==> config.mk <==
export PLATFORM = asap7
export DESIGN_NAME = iob_pcie_tx_arbiter
export DESIGN_NICKNAME = d
export VERILOG_FILES = /design/src/rtl/iob_pcie_tx_arbiter.sv
export SDC_FILE = /design/constraint.sdc
export NUM_CORES = 1
export LEC_CHECK = 0
export BUFFER_PORTS_ARGS = -buffer_cell BUFx2_ASAP7_75t_R
export CAP_MARGIN = 10
export CORE_ASPECT_RATIO = 0.5
export CORE_MARGIN = 0.75
export CORE_UTILIZATION = 45
export CORNER = BC
export CTS_BUF_LIST = BUFx2_ASAP7_75t_R
export DETAILED_ROUTE_END_ITERATION = 10
export MAX_ROUTING_LAYER = M5
export PLACE_DENSITY = 0.73
export SLEW_MARGIN = 10
export SYNTH_ARGS = -nofsm -noshare
export SYNTH_HDL_FRONTEND = slang
export SYNTH_SLANG_ARGS = --single-unit
==> constraint.sdc <==
# times in ps, capacitances in fF
create_clock -name clk -period 660 [get_ports clk]
set_input_delay 198 -clock clk [delete_from_list [all_inputs] [get_ports clk]]
set_output_delay 198 -clock clk [all_outputs]
set_load 5 [all_outputs]
==> src/rtl/iob_pcie_tx_arbiter.sv <==
// Round-robin arbiter sharing one PCIe TX channel between N_REQ requesters.
// Each grant runs request -> ack wait -> data stream -> release, with an ack timeout.
module iob_pcie_tx_arbiter #(
  parameter int N_REQ       = 2,
  parameter int DATA_W      = 32,
  parameter int ACK_TIMEOUT = 1024
) (
  input  logic                    clk,
  input  logic                    rst,
  input  logic [N_REQ-1:0]        req_valid,
  input  logic [N_REQ*32-1:0]     req_len,
  input  logic [N_REQ-1:0]        req_last,
  input  logic [N_REQ*DATA_W-1:0] req_data,
  input  logic [N_REQ-1:0]        req_data_valid,
  output logic [N_REQ-1:0]        req_data_ren,
  output logic [N_REQ-1:0]        req_grant,
  output logic [N_REQ-1:0]        req_done,
  output logic                    chnl_tx,
  input  logic                    chnl_tx_ack,
  output logic                    chnl_tx_last,
  output logic [31:0]             chnl_tx_len,
  output logic [30:0]             chnl_tx_off,
  output logic [DATA_W-1:0]       chnl_tx_data,
  output logic                    chnl_tx_data_valid,
  input  logic                    chnl_tx_data_ren,
  output logic                    timeout_err,
  input  logic                    err_clr
);

  localparam int IDX_W = $clog2(N_REQ);
  localparam int TMR_W = $clog2(ACK_TIMEOUT);
  localparam logic [IDX_W:0]   N_REQ_W  = (IDX_W+1)'(N_REQ);
  localparam logic [TMR_W-1:0] TMR_LAST = TMR_W'(ACK_TIMEOUT - 1);

  typedef enum logic [1:0] {IDLE, ACK_WAIT, XFER, DONE} state_t;

  state_t            state;
  logic [IDX_W-1:0]  rr_ptr;
  logic [IDX_W-1:0]  winner;
  logic [IDX_W-1:0]  winner_next;
  logic [TMR_W-1:0]  timer;
  logic [31:0]       word_cnt;

  logic              pick_found;
  logic [IDX_W-1:0]  pick_idx;
  logic [IDX_W:0]    cand_sum;
  logic [IDX_W-1:0]  cand;
  logic [31:0]       pick_len;
  logic              pick_last;
  logic [DATA_W-1:0] win_data;
  logic              win_valid;
  logic              in_xfer;
  logic              xfer_beat;
  logic              timer_hit;

  // Scan from rr_ptr upward, wrapping, and take the first requester asking.
  always_comb begin
    pick_found = 1'b0;
    pick_idx   = '0;
    cand_sum   = '0;
    cand       = '0;
    for (int i = 0; i < N_REQ; i++) begin
      cand_sum = {1'b0, rr_ptr} + (IDX_W+1)'(i);
      if (cand_sum >= N_REQ_W) cand_sum = cand_sum - N_REQ_W;
      cand = cand_sum[IDX_W-1:0];
      if (!pick_found && req_valid[cand]) begin
        pick_found = 1'b1;
        pick_idx   = cand;
      end
    end
  end

  always_comb begin
    pick_len  = '0;
    pick_last = 1'b0;
    win_data  = '0;
    win_valid = 1'b0;
    for (int i = 0; i < N_REQ; i++) begin
      if (pick_idx == IDX_W'(i)) begin
        pick_len  = req_len[i*32 +: 32];
        pick_last = req_last[i];
      end
      if (winner == IDX_W'(i)) begin
        win_data  = req_data[i*DATA_W +: DATA_W];
        win_valid = req_data_valid[i];
      end
    end
  end

  assign in_xfer            = (state == XFER);
  assign chnl_tx_data       = in_xfer ? win_data : '0;
  assign chnl_tx_data_valid = in_xfer & win_valid;
  assign xfer_beat          = chnl_tx_data_valid & chnl_tx_data_ren;
  assign chnl_tx_off        = '0;
  assign timer_hit          = (timer == TMR_LAST);
  assign winner_next        = (winner == IDX_W'(N_REQ - 1)) ? '0 : winner + IDX_W'(1);

  always_comb begin
    req_data_ren = '0;
    for (int i = 0; i < N_REQ; i++)
      req_data_ren[i] = in_xfer && chnl_tx_data_ren && (winner == IDX_W'(i));
  end

  // Ack in the same cycle as the timeout expiry wins; a timeout releases without req_done.
  always_ff @(posedge clk or negedge rst) begin
    if (!rst) begin
      state        <= IDLE;
      rr_ptr       <= '0;
      winner       <= '0;
      timer        <= '0;
      word_cnt     <= '0;
      chnl_tx      <= 1'b0;
      chnl_tx_len  <= '0;
      chnl_tx_last <= 1'b0;
      req_grant    <= '0;
      req_done     <= '0;
      timeout_err  <= 1'b0;
    end else begin
      if (err_clr) timeout_err <= 1'b0;
      case (state)
        IDLE: begin
          if (pick_found) begin
            winner       <= pick_idx;
            chnl_tx_len  <= pick_len;
            chnl_tx_last <= pick_last;
            chnl_tx      <= 1'b1;
            req_grant    <= N_REQ'(1) << pick_idx;
            timer        <= '0;
            state        <= ACK_WAIT;
          end
        end
        ACK_WAIT: begin
          if (chnl_tx_ack) begin
            word_cnt <= '0;
            if (chnl_tx_len == '0) begin
              state    <= DONE;
              chnl_tx  <= 1'b0;
              req_done <= req_grant;
            end else begin
              state <= XFER;
            end
          end else if (timer_hit) begin
            state        <= IDLE;
            chnl_tx      <= 1'b0;
            req_grant    <= '0;
            chnl_tx_len  <= '0;
            chnl_tx_last <= 1'b0;
            timeout_err  <= 1'b1;
            rr_ptr       <= winner_next;
          end else begin
            timer <= timer + TMR_W'(1);
          end
        end
        XFER: begin
          if (xfer_beat) begin
            word_cnt <= word_cnt + 32'd1;
            if (word_cnt + 32'd1 == chnl_tx_len) begin
              state    <= DONE;
              chnl_tx  <= 1'b0;
              req_done <= req_grant;
            end
          end
        end
        DONE: begin
          state        <= IDLE;
          req_done     <= '0;
          req_grant    <= '0;
          chnl_tx_len  <= '0;
          chnl_tx_last <= 1'b0;
          rr_ptr       <= winner_next;
        end
        default: state <= IDLE;
      endcase
    end
  end

endmodule

# == After elaboration in Yosys (flattened, before gate mapping) ==
# Cells that the tools add are included.
# Widths: inputs -> output; s select.
# classes
n_reduce_logical,21
bitwise_logic,3
order_cmp,4
n_shift,1
n_mux,59
n_eq_ne,15
addsub,6
# ops
cell,count
$mux 32,8
$pmux 32 s3,1
$pmux 32 s2,1
$add 32x1->32 const B,1
$eq 32x32->1,1
$logic_not 32->1,1
$mux 10,3
$mux 1,28
$mux 2,11
$pmux 10 s2,1
$ne 2x2->1 const B,6
$pmux 2 s3,2
$reduce_and 4->1,3
$add 10x1->10 const B,1
$eq 10x10->1 const B,1
$reduce_bool 3->1,3
$pmux 2 s4,1
$ne 3x3->1 const B,2
$pmux 1 s3,2
$reduce_and 3->1,2
$reduce_and 6->1,1
$reduce_bool 2->1,3
$reduce_and 5->1,1
$eq 2x2->1 const B,2
16 further kinds,23
# word_totals
out_inout_bits,105
in_bits,139
elab_cells,120
register_bits,85

# == Logic depth before layout (Yosys ltp) ==
# Gate-level depths: netlist of the first run.
# logic_depth
depth_word,11
ltp_mapped,11
ltp_nobuf,9

# == Least setup slack after synthesis of the first run ==
# No wires, ideal clock.
# synth_timing
kind,input port to output port
from,input port req_data_valid[0]
to,output port chnl_tx_data_valid
slack_ps,209.3
t_arrival_ps,252.7
path_stages,3
path_buffers,0
required_ps,462.0
path_cell_list,AND2x2 -> AO21x1 -> AND2x2
# synth_via
elab_chain_cells,2
# synth_rtl
item,line_no,text
from (decl),14,"input logic [N_REQ-1:0] req_data_valid,"
$mux 1,83,if (winner == IDX_W'(i)) begin
$and 1x1->1,92,assign chnl_tx_data_valid = in_xfer & win_valid;
to (decl),24,"output logic chnl_tx_data_valid,"
# Every way passes these cells.

# == Worst setup path after layout of the first run ==
# layout_timing
from,register winner
to,output port chnl_tx_data_valid
# layout_via
elab_chain_cells,2
# layout_rtl
item,line_no,text
from (decl),39,logic [IDX_W-1:0] winner;
from (signal assigned),123,winner <= pick_idx;
$mux 1,83,
$and 1x1->1,92,
# Every way passes these cells.

==> results.py, run 1 <==
metrics = {
    "status": {
        "status": "complete, no violations",
    },
    "grt": {
        "gr-total-overflow": 0,
        "grt_pass1_wl_mm": 3.59,
        "grt.total_usage": 0.142,
        "grt_max_degree": 69,
        "grt_pass1_vias": 7406,
    },
    "setup_path": {
        "r2r_end": "state[0]$_DFFE_PN0P_",
        "crit_fanout": 37,
        "crit_path_start_kind": "flip-flop",
        "r2r_setup_slack_ps": 165,
        "cp.required_ps": 462,
        "timing.rr.start": "winner$_DFFE_PN0P_",
        "ff2ff_path_depth": 10,
        "criticalPathCategory": "reg -> out",
        "cp-startpoint": "winner$_DFFE_PN0P_",
        "critPathCaptureType": "output port",
        "cp.arrival_ps": 372,
    },
    "routing": {
        "m2_length_um": 870,
        "dr.pass1.iters": 4,
        "m3_length_mm": 1.04,
        "vias": 7959,
        "routed_wl_mm": 2.32,
        "wire_per_inst_um": 2.18,
        "vias_per_cell": 7.47,
        "drt_iter0_drc": 196,
        "drc": 0,
        "ant_nets": 0,
        "dr_wl_m4_um": 286,
    },
    "sta": {
        "finalHoldViolCount": 0,
        "fin_crit_sh": 0.863,
        "worst_pin_slew_ps": 238,
        "fmax_mhz": 1760,
        "setup_viol_count_final": 0,
        "whs_ps": 39.5,
        "slew_headroom": 0.257,
        "clock_skew_ps": 6.25,
        "rsz0062_at_grt": "false",
        "fin_setup_tns_ps": 0,
        "drv_slew": 0,
        "layout_min_cycle_time_ps": 570,
    },
    "cts": {
        "cts_tree": "built",
        "numCtsBuffers": 9,
        "clock_sinks": 85,
        "cts_hold_buf": 0,
        "cts_max_level": 3,
        "clockRootBuffer": "BUFx2",
        "clkTransAtPathRegs_ps": 33,
        "ctsResizeCount": 0,
        "insertion_delay_ps": 53,
        "cts_setup_buffers": 0,
        "clockBufferDepth": 2,
    },
    "min_path": {
        "min-delay-start": "timeout_err$_DFF_PN0_",
        "holdPathEnd": "timeout_err$_DFF_PN0_",
        "hold_depth": 1,
        "hold_class": "reg -> reg",
    },
    "synthesis": {
        "synth_area_leaders": "DFFASRHQNx1 35%, AND2x2 7.7%, AO21x1 6.9%",
        "ys_warn_count": 1,
        "synthFlopType": "DFFASRHQNx1",
        "syn_area_um2": 92.7,
        "async_flop_share": 1.00,
        "syn_avg_cell_area_um2": 0.128,
        "ys_types": 38,
        "ys_ff_latch": 85,
        "yosysTopAreaCellShare": 0.348,
        "seq_area_frac_synth": 0.348,
        "yosys.area.top_type": "DFFASRHQNx1",
        "synthCells": 722,
    },
    "pwr": {
        "p_per_area_nw_per_um2": 10300,
        "p_int_mw": 0.608,
        "ir_worst_vdd_mv": 2.59,
        "p_seq_frac": 0.294,
        "fin_total_pwr_mw": 1.14,
        "power.switching_mw": 0.537,
        "p_clk_frac": 0.088,
        "p_sw_frac": 0.469,
        "combinationalPowerShare": 0.618,
        "leakagePower_nw": 57.6,
    },
    "die": {
        "dieArea_um2": 254,
        "ios": 244,
        "die_y_um": 11.7,
        "core_um2": 202,
        "die_x_um": 21.8,
        "rows": 37,
        "initial_utilization": 0.458,
    },
    "placed_design": {
        "io_buffers": 212,
        "dp_hpwl_mm": 1.80,
        "place.gp.congestion": 0.672,
        "placed_cell_area_um2": 110,
    },
    "cells_and_area": {
        "design_area_um2": 111,
        "layout_commonest_cell": "BUFx2",
        "layout.nets": 1126,
        "drive_gt1_frac": 0.402,
        "multi_input_area_um2": 51.8,
        "final_cell_mix": "221 x BUFx2, 85 x DFFASRHQNx1, 85 x TIEHIx1, 82 x AND2x2, 73 x AO21x1",
        "area_growth_pct": 20.1,
        "postLayoutCoreUtil": 0.550,
        "antenna_cells": 0,
        "fillCellCount": 1153,
        "seq_area_um2": 32.2,
    },
    "run": {
        "cap_viol_max_count": 0,
    },
}
## layout make-up
cell class	instances	share of cell area
well taps	74	0.0194
repair buffers	214	0.140
multi-input cells	493	0.466
inverters	68	0.0267
flip-flops and latches	85	0.289
clock inverters	7	0.00720
tie cells	116	0.0456
clock buffers	9	0.00589
## synth_stat cells, types with 8 or more instances
library cell	instances
OR3x1	30
AND3x1	45
OA21x2	26
OR4x1	32
AND2x2	82
OR2x2	16
NAND2x1	13
AO221x1	32
INVx1	68
AO32x1	10
BUFx2	67
XNOR2x2	26
NOR2x1	18
OAI21x1	31
OR5x1	11
XOR2x2	13
AND4x1	8
AO21x1	73
DFFASRHQNx1	85
## worst max-delay path by stage
stage	depth (start not counted)	to	slack, ps
2_1_floorplan	3	chnl_tx_data_valid	209
3_3_place_gp	4	chnl_tx_data_valid	158
3_5_place_dp	4	chnl_tx_data_valid	156
4_1_cts	4	chnl_tx_data_valid	94
5_1_grt	4	chnl_tx_data_valid	78
6_report	4	chnl_tx_data_valid	90
## per-layer routing
layer | vias up | GRT usage | part of all wire
M4 | 151 | 0.0328 | 0.12
M7 | - | - | 0
M1 | 2921 | - | -
M6 | 0 | - | 0
M5 | 0 | 0.0379 | 0.052
M2 | 4240 | 0.258 | 0.38
M3 | 647 | 0.206 | 0.45
## through the flow
step,setup WS (ps),instances
finish,90.2,1066
global route,77.5,1066
CTS,93.9,1066
detailed placement,156,1050
global placement,158,1050
floorplan,209,836
## kinds of logic after synthesis
group           after synthesis  share of synthesized area
simple gates                261                      0.259
compound gates              191                      0.229
buf+inv                     142                     0.0923
flops                        85                      0.348
xor+xnor                     41                     0.0712
other cells                   2                   0.000944
## worst max-delay path, stage by stage, from the launching register on
cell and delay, ps:
DFFASRHQNx1 114, INVx1 110, AO21x1 45, AND2x2 18
BUFx2 19
## power by group through the flow
stage                     Clock [mW]  Sequential [mW]  Combinational [mW]
after global placement             0            0.340               0.698
final                          0.101            0.337               0.707
after global routing           0.108            0.343               0.734
after CTS                      0.101            0.337               0.705
after floorplan                    0            0.293               0.641
after detailed placement           0            0.341               0.704
## flip-flops by register name (all words and copies together), names as in the netlist
name,count
chnl_tx,1
chnl_tx_last,1
chnl_tx_len,32
req_done,2
req_grant,2
rr_ptr,1
state,2
timeout_err,1
timer,10
winner,1
word_cnt,32
(Power assumes the default switching activity.)
==> inputs of run 2 (changes only) <==
==> constraint.sdc (replaced) <==
# times in ps, capacitances in fF
create_clock -name clk -period 590 [get_ports clk]
set_input_delay 177 -clock clk [delete_from_list [all_inputs] [get_ports clk]]
set_output_delay 177 -clock clk [all_outputs]
set_load 5 [all_outputs]
==> results.py, run 2 (synthesis gave the netlist of run 1 again) <==
metrics = {
    "grt": {
        "grt_pass1_vias": 7392,
        "gr-total-overflow": 0,
        "grt_pass1_wl_mm": 3.61,
        "grt.total_usage": 0.142,
        "grt_max_degree": 67,
    },
    "cts": {
        "ctsResizeCount": 0,
        "cts_max_level": 3,
        "clock_sinks": 85,
        "clkTransAtPathRegs_ps": 32,
        "numCtsBuffers": 9,
        "cts_setup_buffers": 0,
        "cts_hold_buf": 0,
        "clockRootBuffer": "BUFx2",
        "clockBufferDepth": 2,
        "cts_tree": "built",
        "insertion_delay_ps": 53,
    },
    "pwr": {
        "p_int_mw": 0.679,
        "combinationalPowerShare": 0.627,
        "p_clk_frac": 0.086,
        "p_sw_frac": 0.469,
        "p_per_area_nw_per_um2": 11500,
        "ir_worst_vdd_mv": 4.19,
        "leakagePower_nw": 57.7,
        "power.switching_mw": 0.600,
        "p_seq_frac": 0.287,
        "fin_total_pwr_mw": 1.28,
    },
    "setup_path": {
        "cp.required_ps": 413,
        "critPathCaptureType": "output port",
        "crit_fanout": 4,
        "criticalPathCategory": "in -> out",
        "cp.arrival_ps": 260,
        "crit_path_start_kind": "primary input",
    },
    "sta": {
        "fmax_mhz": 2290,
        "slew_headroom": 0.168,
        "rsz0062_at_grt": "false",
        "clock_skew_ps": 6.11,
        "drv_slew": 0,
        "layout_min_cycle_time_ps": 437,
        "finalHoldViolCount": 0,
        "fin_crit_sh": 0.741,
        "whs_ps": 39.3,
        "fin_setup_tns_ps": 0,
        "worst_pin_slew_ps": 266,
        "setup_viol_count_final": 0,
    },
    "die": {
        "dieArea_um2": 254,
        "rows": 37,
        "ios": 244,
        "die_y_um": 11.7,
        "initial_utilization": 0.458,
        "die_x_um": 21.8,
        "core_um2": 202,
    },
    "routing": {
        "wire_per_inst_um": 2.19,
        "routed_wl_mm": 2.34,
        "vias": 7901,
        "m3_length_mm": 1.06,
        "dr_wl_m4_um": 291,
        "drt_iter0_drc": 277,
        "drc": 0,
        "dr.max_layer_used": "M5",
        "m2_length_um": 864,
        "ant_nets": 0,
        "vias_per_cell": 7.40,
        "dr.pass1.iters": 4,
    },
    "run": {
        "cap_viol_max_count": 0,
    },
    "min_path": {
        "hold_class": "reg -> reg",
    },
    "placed_design": {
        "dp_hpwl_mm": 1.81,
        "placed_cell_area_um2": 110,
        "io_buffers": 212,
        "placed_cells": 1052,
        "place.gp.congestion": 0.661,
    },
    "cells_and_area": {
        "layout.cells.non_filler": 1068,
        "design_area_um2": 111,
        "layout.nets": 1128,
        "antenna_cells": 0,
        "final_cell_mix": "222 x BUFx2, 85 x DFFASRHQNx1, 85 x TIEHIx1, 82 x AND2x2, 73 x AO21x1",
        "reg_top3": "chnl_tx_len (32), word_cnt (32), timer (10)",
        "fillCellCount": 1152,
        "layout_commonest_cell": "BUFx2",
        "area_growth_pct": 20.0,
        "drive_gt1_frac": 0.403,
    },
    "status": {
        "status": "complete, no violations",
    },
}
==> run 2: final cells by class <==
cell class / instances / area [um2] / share of cell area
Sequential cell: 85 / 32.2 / 0.290
Multi-Input combinational cell: 493 / 51.8 / 0.466
Tap cell: 74 / 2.16 / 0.0194
Timing Repair Buffer: 216 / 15.8 / 0.142
Tie cell: 116 / 5.07 / 0.0456
Clock buffer: 10 / 0.729 / 0.00655
Inverter: 68 / 2.97 / 0.0267
Clock inverter: 6 / 0.481 / 0.00432
==> run 2: power by group through the flow <==
stage | clock [mW] | combinational [mW] | sequential, mW
final | 0.110 | 0.802 | 0.367
after global routing | 0.117 | 0.834 | 0.373
after CTS | 0.110 | 0.802 | 0.366
after detailed placement | 0 | 0.799 | 0.371
after global placement | 0 | 0.793 | 0.370
after floorplan | 0 | 0.717 | 0.328
==> run 2: path summary, 6_finish.rpt <==
path | startpoint | end | slack, ps | cells after the start
worst min register to register | timeout_err$_DFF_PN0_ | timeout_err$_DFF_PN0_ | 39 | 1
min in group asynchronous | rst | chnl_tx_last$_DFFE_PN0P_ | 152 | 1
max in group asynchronous | rst | word_cnt[23]$_DFFE_PN0P_ | 344 | 2
worst max register to register | word_cnt[0]$_DFFE_PN0P_ | state[0]$_DFFE_PN0P_ | 179 | 9
worst min-delay path | timeout_err$_DFF_PN0_ | timeout_err$_DFF_PN0_ | 39 | 1
worst max-delay path | req_data_valid[0] | chnl_tx_data_valid | 153 | 5
==> run 2: worst max-delay path, stage by stage <==
cell and delay (ps):
BUFx2 11, AND2x2 13, AO21x1 22, AND2x2 18, BUFx2 19
==> run 2: metal layers <==
layer,GRT usage,vias to the layer above
M2,0.256,4214
M6,-,0
M1,-,2924
M3,0.208,615
M5,0.0356,0
M4,0.0354,148
M7,-,-
==> run 2: through the flow <==
step           utilization  worst slack, ps
4_1_cts              0.550              152
2_1_floorplan            -              181
5_1_grt              0.550              142
3_5_place_dp         0.544              152
6_report             0.550              153
3_3_place_gp         0.544              153
==> inputs of run 3 (changes only) <==
--- a/config.mk
+++ b/config.mk
@@ -5,6 +5,7 @@
 export SDC_FILE = /design/constraint.sdc
 export NUM_CORES = 1
 export LEC_CHECK = 0
+export ABC_AREA = 1
 export BUFFER_PORTS_ARGS = -buffer_cell BUFx2_ASAP7_75t_R
 export CAP_MARGIN = 10
 export CORE_ASPECT_RATIO = 0.5
@@ -14,7 +15,7 @@
 export CTS_BUF_LIST = BUFx2_ASAP7_75t_R
 export DETAILED_ROUTE_END_ITERATION = 10
 export MAX_ROUTING_LAYER = M5
-export PLACE_DENSITY = 0.73
+export PLACE_DENSITY = 0.75
 export SLEW_MARGIN = 10
 export SYNTH_ARGS = -nofsm -noshare
 export SYNTH_HDL_FRONTEND = slang
==> constraint.sdc (replaced) <==
# times in ps, capacitances in fF
create_clock -name clk -period 380 [get_ports clk]
set_input_delay 114 -clock clk [delete_from_list [all_inputs] [get_ports clk]]
set_output_delay 114 -clock clk [all_outputs]
set_load 5 [all_outputs]
==> results.py, run 3 <==
metrics = {
    "cts": {
        "ctsResizeCount": 0,
        "insertion_delay_ps": 51,
        "cts_setup_buffers": 0,
        "clkTransAtPathRegs_ps": 30,
        "cts_hold_buf": 0,
        "clockBufferDepth": 2,
        "cts_max_level": 3,
        "cts_tree": "built",
        "clockRootBuffer": "BUFx2",
        "clock_sinks": 85,
        "numCtsBuffers": 9,
    },
    "grt": {
        "grt_max_degree": 65,
        "grt_pass1_vias": 7764,
        "grt.total_usage": 0.145,
        "gr-total-overflow": 0,
        "grt_pass1_wl_mm": 3.78,
    },
    "cells_and_area": {
        "drive_gt1_frac": 0.351,
        "layout_commonest_cell": "BUFx2",
        "antenna_cells": 0,
        "multi_input_area_um2": 54.9,
        "reg_top3": "chnl_tx_len (32), word_cnt (32), timer (10)",
        "seq_area_um2": 32.2,
        "final_cell_mix": "222 x BUFx2, 118 x INVx1, 85 x DFFASRHQNx1, 85 x TIEHIx1, 77 x NOR2x1",
        "layout.cells.non_filler": 1143,
        "fillCellCount": 1140,
        "area_growth_pct": 20.2,
        "layout.nets": 1202,
    },
    "sta": {
        "fin_crit_sh": 0.972,
        "rsz0062_at_grt": "false",
        "finalHoldViolCount": 0,
        "layout_min_cycle_time_ps": 369,
        "fmax_mhz": 2710,
        "clock_skew_ps": 4.75,
        "worst_pin_slew_ps": 116,
        "fin_setup_tns_ps": 0,
        "setup_viol_count_final": 0,
        "drv_slew": 0,
        "slew_headroom": 0.638,
    },
    "die": {
        "rows": 38,
        "initial_utilization": 0.458,
        "ios": 244,
        "core_um2": 213,
        "die_y_um": 11.9,
        "die_x_um": 22.3,
        "dieArea_um2": 266,
    },
    "routing": {
        "drc": 0,
        "drt_iter0_drc": 217,
        "vias": 8181,
        "dr.pass1.iters": 4,
        "ant_nets": 0,
        "vias_per_cell": 7.16,
        "wire_per_inst_um": 2.13,
        "routed_wl_mm": 2.44,
    },
    "setup_path": {
        "criticalPathCategory": "reg -> out",
        "critPathCaptureType": "output port",
        "cp.required_ps": 266,
        "cp.arrival_ps": 255,
        "crit_fanout": 24,
        "crit_path_start_kind": "flip-flop",
    },
    "status": {
        "status": "complete, no violations",
    },
    "pwr": {
        "ir_worst_vdd_mv": 4.98,
        "leakagePower_nw": 58.7,
        "p_per_area_nw_per_um2": 15400,
    },
    "synthesis": {
        "synth_common_cells": "118 x INVx1, 85 x DFFASRHQNx1, 77 x NOR2x1, 76 x NAND2x1, 71 x OA21x2",
        "synth_area_leaders": "DFFASRHQNx1 33%, OA21x2 7.4%, NOR2x1 6.9%",
        "syn_avg_cell_area_um2": 0.125,
        "yosysTopAreaCellShare": 0.330,
        "async_flop_share": 1.00,
        "ys_types": 36,
        "ys_ff_latch": 85,
        "syn_area_um2": 97.6,
        "synthCells": 782,
        "yosys.area.top_type": "DFFASRHQNx1",
        "synthFlopType": "DFFASRHQNx1",
        "synth_most_common_cell": "INVx1",
        "seq_area_frac_synth": 0.330,
        "ys_warn_count": 1,
    },
    "placed_design": {
        "placed_cells": 1128,
        "dp_hpwl_mm": 1.99,
        "io_buffers": 212,
        "place.gp.congestion": 0.687,
    },
    "min_path": {
        "hold_class": "reg -> reg",
    },
    "run": {
        "cap_viol_max_count": 0,
    },
}
==> run 3: cell types whose count changed in the layout (fill, tap and decap cells not counted), moves of 30 or more <==
| cell | before | now |
|---|---|---|
| OR4x1 | 32 | 1 |
| NAND2x1 | 13 | 76 |
| INVx1 | 68 | 118 |
| AND3x1 | 45 | 15 |
| OR3x1 | 30 | 0 |
| AND2x2 | 82 | 17 |
| AO221x1 | 32 | 0 |
| OA21x2 | 26 | 71 |
| NOR2x1 | 18 | 77 |
==> run 3: final timing paths <==
kind	start	end	slack, ps	depth (start not counted)
setup / recovery	state[0]$_DFFE_PN0P_	chnl_tx_data[10]	11	6
hold / removal	chnl_tx$_DFFE_PN0P_	chnl_tx$_DFFE_PN0P_	42	1
setup reg to reg	word_cnt[1]$_DFFE_PN0P_	req_done[1]$_DFFE_PN0P_	38	14
hold reg to reg	chnl_tx$_DFFE_PN0P_	chnl_tx$_DFFE_PN0P_	42	1
max in group asynchronous	rst	timer[0]$_DFFE_PN0P_	233	2
min in group asynchronous	rst	chnl_tx_len[18]$_DFFE_PN0P_	65	1
==> run 3: worst max-delay path: stages (launching register included) <==
cell	delay, ps
DFFASRHQNx1	60
INVx1	15
NOR2x1	38
BUFx6f	30
OA21x2	19
OA21x2	17
BUFx2	20
==> run 3: metrics by stage <==
| stage | hold slack (ps) | total power, mW | cell area [um2] | util | setup slack (ps) |
|---|---|---|---|---|---|
| 3_5_place_dp | 41.7 | 1.65 | 116 | 0.545 | 48.9 |
| 4_1_cts | 42.2 | 1.81 | 117 | 0.550 | 13.5 |
| 3_3_place_gp | 42.2 | 1.65 | 116 | 0.545 | 55.6 |
| 2_1_floorplan | 37.1 | 1.43 | 103 | - | 77.9 |
| 5_1_grt | 43.9 | 1.87 | 117 | 0.550 | 0.332 |
| 6_report | 42.5 | 1.81 | 117 | 0.550 | 10.6 |
==> run 3: area by class of cell <==
type,count,area share
well taps,76,0.0189
clock inverters,5,0.00298
flip-flops and latches,85,0.275
multi-input cells,508,0.468
repair buffers,221,0.139
clock buffers,10,0.00621
inverters,122,0.0464
tie cells,116,0.0433
==> run 3: logic make-up (layout without fill, tap and decap cells) <==
kind of cell           after synthesis  in the layout  synth area share
AO/OA/AOI/OAI                      243            243             0.274
AND/OR/NAND/NOR                    238            238             0.243
buffers and inverters              187            358             0.106
flip-flops                          85             85             0.330
XOR/XNOR                            27             27            0.0448
other                                2            116          0.000896
==> run 3: metal layers <==
layer / vias to the layer above / global-route usage / wire length (um)
M7: - / - / 0
M6: 0 / - / 0
M5: 0 / 0.0365 / 143
M4: 199 / 0.0382 / 298
M3: 681 / 0.220 / 1140
M2: 4305 / 0.249 / 853
M1: 2996 / - / -
==> run 3: power by group <==
| group | switching, mW | internal, mW | leakage (nW) | total, mW |
|---|---|---|---|---|
| registers | 0.0802 | 0.371 | 8.97 | 0.451 |
| logic | 0.701 | 0.498 | 49.1 | 1.20 |
| clock network | 0.118 | 0.0420 | 0.663 | 0.160 |
